===== config.mk =====
export PLATFORM = asap7
export DESIGN_NAME = bcd_bin_seq
export DESIGN_NICKNAME = d
export VERILOG_FILES = /design/src/rtl/bcd_bin_seq.sv
export SDC_FILE = /design/constraint.sdc
export NUM_CORES = 1
export LEC_CHECK = 0
export ABC_AREA = 1
export BUFFER_PORTS_ARGS = -buffer_cell BUFx2_ASAP7_75t_R
export CORE_AREA = 1 1 8 8.2
export CORNER = BC
export DETAILED_ROUTE_END_ITERATION = 8
export DIE_AREA = 0 0 9 9.2
export PLACE_DENSITY = 0.78
export RECOVER_POWER = 100
export SYNTH_ARGS = -nofsm -noshare
export SYNTH_HDL_FRONTEND = slang
export SYNTH_SLANG_ARGS = --single-unit

===== constraint.sdc =====
# times in ps, capacitances in fF
create_clock -name clk -period 425 [get_ports clk]
set_clock_uncertainty 5 [all_clocks]
set_input_delay 127.5 -clock clk [delete_from_list [all_inputs] [get_ports clk]]
set_output_delay 127.5 -clock clk [all_outputs]
set_load 10 [all_outputs]

===== src/rtl/bcd_bin_seq.sv =====
// bcd_bin_seq: sequential BCD-to-binary converter.
// Takes a DIGITS-digit packed BCD word on a start strobe. It folds one digit per clock,
// most significant digit first, using acc = acc*10 + digit, and reports the result
// through a busy/done handshake.
// Optional macro BCD_BIN_DIGIT_CHECK_EN: a nibble above 9 is flagged on err and
// forces bin to 0. With the macro undefined, err is tied low and no checking
// logic is built.
module bcd_bin_seq #(
    parameter int DIGITS = 3,
    parameter int BIN_W  = 10
) (
    input  logic                  clk,
    input  logic                  rst,
    input  logic                  st,
    input  logic [4*DIGITS-1:0]   bcd,
    output logic [BIN_W-1:0]      bin,
    output logic                  busy,
    output logic                  done,
    output logic                  err
);

    localparam logic [0:0] S_IDLE = 1'b0;
    localparam logic [0:0] S_CONV = 1'b1;

    // Width of the digit counter. It is at least one bit so that DIGITS=1 still works.
    localparam int CNT_W = (DIGITS > 1) ? $clog2(DIGITS) : 1;
    localparam logic [CNT_W-1:0] CNT_LAST = CNT_W'(DIGITS - 1);

    logic [0:0]          state_reg;
    logic [4*DIGITS-1:0] shift_reg;
    logic [4*DIGITS-1:0] shift_next;
    logic [BIN_W-1:0]    acc_reg;
    logic [BIN_W-1:0]    acc_next;
    logic [CNT_W-1:0]    cnt_reg;
    logic [BIN_W-1:0]    bin_reg;
    logic                busy_reg;
    logic                done_reg;
    logic [3:0]          nib;

    // The digit being folded in this cycle is always the top nibble of the shift register.
    assign nib = shift_reg[4*DIGITS-1 -: 4];

    // Multiply by 10 as x*8 + x*2. The sum is truncated modulo 2^BIN_W.
    assign acc_next = (acc_reg << 3) + (acc_reg << 1) + {{(BIN_W-4){1'b0}}, nib};

    // Shift left by one nibble. A zero nibble enters at the bottom.
    generate
        for (genvar gi = 1; gi < DIGITS; gi++) begin : g_shift
            assign shift_next[4*gi +: 4] = shift_reg[4*(gi-1) +: 4];
        end
    endgenerate
    assign shift_next[3:0] = 4'h0;

`ifdef BCD_BIN_DIGIT_CHECK_EN
    logic flag_reg;
    logic err_reg;
    logic bad_any;

    // The sticky flag, combined with the nibble in the current cycle. This covers the last digit too.
    assign bad_any = flag_reg | (nib > 4'd9);
    assign err     = err_reg;

    // Invalid-digit tracking: cleared on an accepted start, reported on completion.
    always_ff @(posedge clk) begin
        if (rst) begin
            flag_reg <= 1'b0;
            err_reg  <= 1'b0;
        end else if (state_reg == S_IDLE) begin
            if (st) flag_reg <= 1'b0;
        end else begin
            flag_reg <= bad_any;
            if (cnt_reg == '0) err_reg <= bad_any;
        end
    end
`else
    assign err = 1'b0;
`endif

    // Control FSM and datapath: accept in IDLE, then fold one digit per clock in CONV.
    always_ff @(posedge clk) begin
        if (rst) begin
            state_reg <= S_IDLE;
            shift_reg <= '0;
            acc_reg   <= '0;
            cnt_reg   <= '0;
            bin_reg   <= '0;
            busy_reg  <= 1'b0;
            done_reg  <= 1'b0;
        end else begin
            case (state_reg)
                S_IDLE: begin
                    done_reg <= 1'b0;
                    if (st) begin
                        shift_reg <= bcd;
                        acc_reg   <= '0;
                        cnt_reg   <= CNT_LAST;
                        busy_reg  <= 1'b1;
                        state_reg <= S_CONV;
                    end
                end
                S_CONV: begin
                    acc_reg   <= acc_next;
                    shift_reg <= shift_next;
                    cnt_reg   <= cnt_reg - CNT_W'(1);
                    if (cnt_reg == '0) begin
`ifdef BCD_BIN_DIGIT_CHECK_EN
                        bin_reg <= bad_any ? '0 : acc_next;
`else
                        bin_reg <= acc_next;
`endif
                        done_reg  <= 1'b1;
                        busy_reg  <= 1'b0;
                        state_reg <= S_IDLE;
                    end
                end
                default: state_reg <= S_IDLE;
            endcase
        end
    end

    assign bin  = bin_reg;
    assign busy = busy_reg;
    assign done = done_reg;

endmodule


==> key figures, run 1 <==
Logic synthesis
  • Top_reg_cell synth: DFFHQNx1
  • Sequential area share after synthesis: 36.8%
  • FF+latch count, synth: 36
  • Mapped Area: 28.5 µm²
  • Synth top cells by count: INVx1 (43), DFFHQNx1 (36), NOR2x1 (23), AND2x2 (20)
  • Leading area contributor after synthesis: DFFHQNx1
  • Post-Syn Nets: 245
  • Library cells used by synthesis: 30
  • Synth warn: 1
  • Top cells by area, synth: DFFHQNx1 (37%), NOR2x1 (7.1%), INVx1 (6.6%)
  • Post-synth top area share: 36.8%
  • Asr flop ratio synth: 0%
  • Cell count after synthesis: 227
  • Syn avg cell area: 0.126 µm²
  • Count leader, synth: INVx1

Finish
  • Largest register FFs: 12
  • Layout cell share with drive strength beyond 1: 31.9%
  • Final Non-Filler Cells: 303
  • Area Overhead vs Synth: 12.2%
  • Layout fillers: 253
  • Antenna diodes: 0
  • Fin nets: 268

Timing
  • Fin crit share: 66.4%
  • Setup ws final: 143 ps
  • Fmax: 3540 MHz
  • RSZ-0062 raised after global routing: no
  • Setup TNS: 0 ps
  • Slew Viols, Final: 0
  • Hold_ws: 31.4 ps
  • Min Tclk post-route: 282 ps
  • Worst slew pin tran: 112 ps
  • Final setup fails: 0
  • Final hold viol count: 0
  • Slew headroom: 65.0%

Drt
  • Vias: 1841
  • Antenna Nets Post-Route: 0
  • Vias/cell: 6.08
  • Drt drc: 0
  • Wire per inst: 1.44 µm
  • Routed wire length: 435 µm
  • Iteration-0 DRC Markers: 27
  • First drt pass iteration count: 3

Clock network
  • Sink Count: 36
  • # resized after CTS: 0
  • CTS clk-pin slew, worst paths: 27 ps
  • Htree depth: 2
  • Buffer count from post-CTS setup fixing: 0
  • Root Driver: BUFx2
  • # hold bufs at CTS: 0
  • Later-pin clock latency in the skew report: 39 ps
  • CTS tree: built
  • Num CTS Buffers: 5
  • CTS max path bufs: 2

Setup path
  • Worst Path Required: 449 ps
  • Setup crit end kind: flip-flop
  • Critical path arrival: 306 ps
  • Worst setup SP type: flip-flop
  • Worst-path fanout max: 4
  • Kind of critical path: reg2reg

Global route
  • Grt ovf: 0
  • All-Layer GR Usage: 6.96%
  • Global-route wire length before repair: 739 µm
  • Largest net degree at the start of global routing: 24
  • Vias in the first global route: 1716

Status
  • Status: completed

Floorplan
  • Die W: 9 µm
  • DIE AREA: 82.8 µm²
  • Initial Utilization: 58.3%
  • IO Pins: 28
  • Core area: 48.9 µm²
  • # rows: 26
  • Die Y: 9.20 µm

Placed design
  • Port-buffer cells: 26
  • Placed Instances: 295
  • GPL Wtd Cong: 0.508
  • Half-perimeter wire length after placement: 335 µm
  • Placement Setup Slack: 145 ps

Pwr
  • Comb pwr share: 15.6%
  • Psw: 0.0775 mW
  • Clock power frac: 34.4%
  • Sw frac: 27.7%
  • Peak VDD IR: 2150 µV
  • Power Dens Cells: 8740 mW/mm²
  • Pleak: 19.5 nW
  • Reg power frac: 49.9%
  • Cell internal pwr: 0.202 mW

Min path
  • Worst Hold Class: reg2reg

Flow run
  • Max_cap viols: 0
[final timing paths]
check | startpoint | to | slack (ps) | depth (start not counted)
hold reg to reg | bin[8] | bin[8] | 31 | 1
hold / removal | bin[8] | bin[8] | 31 | 1
setup reg to reg | acc_reg[0] | acc_reg[7] | 143 | 9
setup / recovery | acc_reg[0] | acc_reg[7] | 143 | 9
[cell families after synthesis]
group	after synthesis	synth area share, %
AO/OA/AOI/OAI	61	24.9
XOR/XNOR	11	6.39
adder cells (fa/ha/maj)	3	2.15
buffers and inverters	56	10.2
flip-flops	36	36.8
other	1	0.153
AND/OR/NAND/NOR	59	19.4
[routing by layer]
metal / vias up / part of all wire, % / routed length [µm] / track usage, %
M7: - / 0 / 0 / 0
M6: 0 / 0 / 0 / 0
M5: 0 / 3.4 / 15 / 2.34
M4: 20 / 7.6 / 33 / 2.96
M3: 79 / 48 / 207 / 12.8
M2: 987 / 41 / 179 / 16.2
M1: 755 / - / - / -
[critical path, stage by stage (launching register included)]
cell and delay (ps):
DFFHQNx1 51, FAx1 81, INVx1 19, NOR2x1 16
FAx1 26, AOI21x1 16, AOI21x1 17, AND2x2 20
OAI21x1 8, AOI21x1 11
[cell type report]
cell class / count / area [µm²] / area share, %
sequential: 36 / 10.5 / 32.8
clock buffer: 7 / 0.831 / 2.60
inverter: 46 / 2.04 / 6.38
multi-input combinational: 134 / 15.1 / 47.1
timing repair buffer: 26 / 1.90 / 5.93
tie: 1 / 0.0437 / 0.137
tap: 52 / 1.52 / 4.74
clock inverter: 1 / 0.102 / 0.319
[placed cells by master (no fill, tap or decap), drive strengths merged]
cell    netlist  routed
AND2         22      22
AND3          2       2
AO21          5       5
AO22         11      11
AO221         3       3
AO32          9       9
AOI21        11      11
AOI22         1       1
BUF          10      33
DFFHQN       36      36
FA            3       3
INV          46      47
NAND2         8       8
NAND3         1       1
NOR2         24      24
OA21         10      10
OAI21        11      11
OR2           2       2
TIELO         1       1
XNOR2         4       4
XOR2          7       7
[through the flow]
| step | util (%) | power [mW] | cell area, µm² |
|---|---|---|---|
| finish | 65.4 | 0.280 | 32.0 |
| global route | 65.4 | 0.286 | 32.0 |
| CTS | 65.4 | 0.281 | 32.0 |
| detailed placement | 63.5 | 0.189 | 31.1 |
| global placement | 63.5 | 0.189 | 31.1 |
| floorplan | - | 0.183 | 28.5 |
[power by group through the flow]
stage,Clock [mW],Combinational (mW),Sequential (mW)
3_3_place_gp,0,0.0438,0.145
4_1_cts,0.0972,0.0440,0.140
5_1_grt,0.100,0.0459,0.140
6_report,0.0963,0.0438,0.140
2_1_floorplan,0,0.0400,0.143
3_5_place_dp,0,0.0439,0.145
Note: power is estimated with default switching activity, not from simulation.
==> run 2, diff against run 1 <==
- CORE_AREA: 1 1 8 8.2 -> 1 1 8.2 8.4
- DIE_AREA: 0 0 9 9.2 -> 0 0 9.2 9.4
- PLACE_DENSITY: 0.78 -> 0.75
- clock period: 425 -> 283 ps (I/O delays scaled with it)
==> key figures, run 2 (synthesized netlist as in run 1, its figures left out) <==
Clock network
  • CTS max path bufs: 2 (unchanged)
  • CTS tree: built
  • Buffer count from post-CTS setup fixing: 0 (unchanged)
  • Later-pin clock latency in the skew report: 37 ps (about the same)
  • CTS clk-pin slew, worst paths: 24 ps (-3 ps)
  • Htree depth: 2 (unchanged)
  • Sink Count: 36 (unchanged)
  • Root Driver: BUFx2
  • # resized after CTS: 0 (unchanged)
  • # hold bufs at CTS: 0 (unchanged)
  • Num CTS Buffers: 5 (unchanged)

Pwr
  • Tot Pwr: 0.391 mW (+40%)
  • Pleak: 19.5 nW (about the same)
  • Peak VDD IR: 1930 µV (-10%)
  • Power Dens Cells: 12200 mW/mm² (+39%)

Timing
  • Final setup fails: 0 (unchanged)
  • Setup TNS: 0 ps (unchanged)
  • Worst slew pin tran: 73.1 ps (-38.9 ps)
  • Slew Viols, Final: 0 (unchanged)
  • Hold_ws: 31.7 ps (+0.360 ps)
  • RSZ-0062 raised after global routing: no
  • Slew headroom: 77.2% (+12 points)
  • Setup ws final: 24.9 ps (-118 ps)
  • Min Tclk post-route: 258 ps (-24.1 ps)
  • Final hold viol count: 0 (unchanged)
  • Fin crit share: 91.2% (+25 points)
  • Fmax: 3870 MHz (+9.3%)

Setup path
  • Cell repeated most along the worst path: AOI21x1
  • Critical path arrival: 283 ps (-23 ps)
  • Setup crit end kind: flip-flop
  • Worst setup SP type: flip-flop
  • Slowest-stage cell, CP: FAx1
  • Crit-path cells: FAx1 > INVx1 > NOR2x1 > FAx1 > AOI21x1 > AOI21x1 > AND2x2 > OAI21x1 > AOI21x1
  • Max incr delay on CP: 67 ps (-14 ps)
  • Worst Path Required: 308 ps (-141 ps)
  • Kind of critical path: reg2reg
  • Worst-path fanout max: 3 (-1)

Placed design
  • Cell Area, Placed: 31.5 µm² (+1.3%)
  • Half-perimeter wire length after placement: 354 µm (+5.7%)
  • Port-buffer cells: 26 (unchanged)
  • Placed Instances: 301 (+2.0%)
  • Placement Setup Slack: 24.8 ps (-120 ps)
  • GPL Wtd Cong: 0.505 (-0.61%)

Floorplan
  • Core area: 52.0 µm² (+6.3%)
  • # rows: 27 (+3.8%)
  • DIE AREA: 86.5 µm² (+4.4%)
  • Die Y: 9.40 µm (+2.2%)
  • Initial Utilization: 54.9% (-3.4 points)
  • Die W: 9.20 µm (+2.2%)
  • IO Pins: 28 (unchanged)

Global route
  • M3 Usage GRT: 13.5% (+0.73 points)
  • Largest net degree at the start of global routing: 18 (-25%)
  • Grt ovf: 0 (unchanged)
  • GR peak layer: M2
  • Vias in the first global route: 1750 (+2.0%)
  • Grt M4 use: 2.75% (-0.21 points)
  • All-Layer GR Usage: 6.76% (-0.20 points)
  • GR M2 Demand/Resource: 14.4% (-1.7 points)
  • Global-route wire length before repair: 752 µm (+1.8%)

Finish
  • Final core utilization: 61.8% (-3.6 points)
  • Final Non-Filler Cells: 308 (+1.7%)
  • Commonest non-fill, non-tap cell in the layout: INVx1
  • Area Overhead vs Synth: 12.6%
  • Design area: 32.1 µm² (+0.36%)
  • Layout cell share with drive strength beyond 1: 32.7% (+0.80 points)
  • Antenna diodes: 0 (unchanged)
  • Fin nets: 272 (+1.5%)
  • Commonest non-fill, non-tap cells in the layout: INVx1 (44), DFFHQNx1 (36), BUFx2 (34)
  • Layout fillers: 299 (+18%)
  • Largest register FFs: 12 (unchanged)

Drt
  • First drt pass iteration count: 2 (-1)
  • Drt drc: 0 (unchanged)
  • Vias: 1856 (+0.81%)
  • Vias/cell: 6.03 (-0.82%)
  • Antenna Nets Post-Route: 0 (unchanged)
  • Iteration-0 DRC Markers: 60 (+120%)
  • Wire per inst: 1.47 µm (+2.7%)
  • Routed wire length: 454 µm (+4.4%)

Flow run
  • Max_cap viols: 0 (unchanged)

Min path
  • Worst Hold Class: reg2reg

Status
  • Status: completed
## run 2: cell count changes in the layout (fill, tap and decap cells not counted)
cell    before  now
BUFx12       2    1
BUFx3        0    2
INVx5        1    0
BUFx2       31   34
## run 2: path summary, 6_finish.rpt
path              slack [ps]        from  depth (start not counted)    endpoint
setup reg to reg          25  acc_reg[0]                          9  acc_reg[7]
hold / removal            32      bin[8]                          1      bin[8]
setup / recovery          25  acc_reg[0]                          9  acc_reg[7]
hold reg to reg           32      bin[8]                          1      bin[8]
## run 2: power breakdown
part	internal, mW	switching (mW)	leakage [nW]
Combinational	0.0278	0.0418	13.1
Clock	0.0522	0.0616	0.489
Sequential	0.202	0.00541	5.89
Total	0.282	0.109	19.5
## run 2: routing by layer
layer / wire length [µm] / vias to the layer above / part of all wire, %
M6: 0 / 0 / 0
M4: 35 / 21 / 7.7
M1: - / 765 / -
M7: 0 / - / 0
M5: 15 / 0 / 3.3
M3: 218 / 77 / 48
M2: 185 / 993 / 41
## run 2: area by class of cell
cell class                      count  area [µm²]  area share, %
Multi-Input combinational cell    134        15.1           46.9
Sequential cell                    36        10.5           32.7
Timing Repair Buffer               30        2.22           6.90
Inverter                           46        2.04           6.36
Tap cell                           54        1.57           4.90
Clock buffer                        7       0.671           2.09
Tie cell                            1      0.0437          0.136
## run 2: worst max-delay path: cells and delay by family, from the launching register on
kind	cells	cell delay, ps
adder cells (fa/ha/maj)	2	93
AO/OA/AOI/OAI	4	54
flip-flops	1	51
buffers and inverters	1	12
AND/OR/NAND/NOR	2	34
==> run 3, diff against run 2 <==
- MAX_ROUTING_LAYER: default -> M5
==> key figures, run 3 (synthesized netlist as in run 1, its figures left out) <==
Status
  • Status: completed

Global route
  • All-Layer GR Usage: 8.93% (+2.2 points)
  • Grt ovf: 0 (unchanged)
  • Largest net degree at the start of global routing: 18 (unchanged)
  • Global-route wire length before repair: 764 µm (+1.6%)
  • Vias in the first global route: 1776 (+1.5%)

Finish
  • Final core utilization: 61.8% (about the same)
  • Layout fillers: 298 (-0.33%)
  • Final Non-Filler Cells: 309 (+0.32%)
  • Area Overhead vs Synth: 12.5% (about the same)
  • Layout cell share with drive strength beyond 1: 32.9% (+0.26 points)
  • Antenna diodes: 0 (unchanged)
  • Fin nets: 272 (unchanged)
  • Commonest non-fill, non-tap cell in the layout: INVx1
  • Largest register FFs: 12 (unchanged)
  • Design area: 32.1 µm² (about the same)
  • Commonest non-fill, non-tap cells in the layout: INVx1 (44), DFFHQNx1 (36), BUFx2 (34)

Setup path
  • Crit-path cells: FAx1 > INVx1 > NOR2x1 > FAx1 > AOI21x1 > AOI21x1 > AND2x2 > OAI21x1 > AOI21x1
  • Worst-path fanout max: 3 (unchanged)
  • Worst Path Required: 307 ps (about the same)
  • CP endpoint: bin[7]
  • Kind of critical path: reg2reg
  • Worst Setup SP: acc_reg[0]
  • Cell repeated most along the worst path: AOI21x1
  • Worst setup SP type: flip-flop
  • FF-to-FF Start: acc_reg[0]
  • Worst Reg-to-Reg Cells: 9 (unchanged)
  • Slowest-stage cell, CP: FAx1
  • Reg-to-reg slack, setup: 24 ps (about the same)
  • Max incr delay on CP: 67 ps (about the same)
  • R2R Path End: bin[7]
  • Setup crit end kind: flip-flop
  • Critical path arrival: 283 ps (about the same)

Clock network
  • Root Driver: BUFx2
  • Buffer count from post-CTS setup fixing: 0 (unchanged)
  • CTS clk-pin slew, worst paths: 26 ps (+2 ps)
  • CTS tree: built
  • CTS max path bufs: 2 (unchanged)
  • Sink Count: 36 (unchanged)
  • Htree depth: 2 (unchanged)
  • # resized after CTS: 0 (unchanged)
  • Later-pin clock latency in the skew report: 38 ps (about the same)
  • # hold bufs at CTS: 0 (unchanged)
  • Num CTS Buffers: 5 (unchanged)

Min path
  • Worst Hold Class: reg2reg
  • Hold Path Stages: 1 (unchanged)

Timing
  • Fmax: 3860 MHz (-0.31%)
  • Final hold viol count: 0 (unchanged)
  • Worst slew pin tran: 72.6 ps (-0.545 ps)
  • RSZ-0062 raised after global routing: no
  • Fin crit share: 91.5% (+0.28 points)
  • Setup TNS: 0 ps (unchanged)
  • Slew headroom: 77.3% (+0.17 points)
  • Hold_ws: 31.0 ps (-0.699 ps)
  • Final setup fails: 0 (unchanged)
  • Min Tclk post-route: 259 ps (+0.797 ps)
  • Slew Viols, Final: 0 (unchanged)

Placed design
  • Cell Area, Placed: 31.5 µm² (unchanged)
  • Port-buffer cells: 26 (unchanged)
  • Placed Instances: 301 (unchanged)
  • Half-perimeter wire length after placement: 352 µm (-0.45%)
  • GPL Wtd Cong: 0.549 (+8.7%)

Floorplan
  • # rows: 27 (unchanged)
  • Initial Utilization: 54.9% (unchanged)
  • IO Pins: 28 (unchanged)
  • Core area: 52.0 µm² (unchanged)
  • Die Y: 9.40 µm (unchanged)
  • DIE AREA: 86.5 µm² (unchanged)
  • Die W: 9.20 µm (unchanged)

Drt
  • Routed wire length: 454 µm (unchanged)
  • First drt pass iteration count: 3 (+1)
  • Drt drc: 0 (unchanged)
  • Antenna Nets Post-Route: 0 (unchanged)
  • Vias: 1830 (-1.4%)
  • Vias/cell: 5.92 (-1.7%)
  • Wire per inst: 1.47 µm (-0.32%)
  • Iteration-0 DRC Markers: 35 (-42%)

Pwr
  • Peak VDD IR: 2570 µV (+33%)
  • Pleak: 19.4 nW (-0.41%)
  • Power Dens Cells: 12100 mW/mm² (-0.68%)

Flow run
  • Max_cap viols: 0 (unchanged)
run 3: cell types whose count changed in the layout (fill, tap and decap cells not counted), sizes merged:
| cell | previous run | this run |
|---|---|---|
| INV | 46 | 47 |
run 3: final cells by class:
type | instances | area (µm²) | area share [%]
clock buffers | 7 | 0.598 | 1.86
clock inverters | 1 | 0.0729 | 0.227
inverters | 46 | 2.04 | 6.36
multi-input cells | 134 | 15.1 | 46.9
flip-flops and latches | 36 | 10.5 | 32.7
well taps | 54 | 1.57 | 4.91
tie cells | 1 | 0.0437 | 0.136
repair buffers | 30 | 2.20 | 6.86
run 3: how the worst min path moves through the flow:
| stage | from | endpoint | slack (ps) |
|---|---|---|---|
| 2_1_floorplan | bin[8] | bin[8] | 29 |
| 3_3_place_gp | bin[8] | bin[8] | 30 |
| 3_5_place_dp | bin[8] | bin[8] | 30 |
| 4_1_cts | bin[8] | bin[8] | 31 |
| 5_1_grt | bin[8] | bin[8] | 32 |
| 6_report | bin[8] | bin[8] | 31 |
run 3: power breakdown:
part	leakage, nW	switching, mW	total, mW	internal (mW)
Combinational	13.1	0.0420	0.0696	0.0276
Sequential	5.89	0.00533	0.208	0.202
Clock	0.440	0.0682	0.111	0.0428
Total	19.4	0.115	0.388	0.273
run 3: layer usage:
metal | wire [µm] | vias up | track usage (%)
M7 | 0 | - | -
M5 | 17 | 0 | 2.44
M6 | 0 | 0 | -
M2 | 194 | 960 | 15.6
M3 | 210 | 85 | 13.3
M1 | - | 766 | -
M4 | 32 | 19 | 2.10
run 3: critical path: cells and delay by family, from the launching register on:
family,cells,cell delay (ps)
adder cells (fa/ha/maj),2,93
AO/OA/AOI/OAI,4,53
flip-flops,1,51
AND/OR/NAND/NOR,2,34
buffers and inverters,1,13
run 3: metrics by stage:
step                total power, mW  setup slack [ps]
floorplan                     0.275              17.0
global placement              0.286              27.8
detailed placement            0.286              23.6
CTS                           0.389              21.8
global route                  0.396              11.1
finish                        0.388              24.1
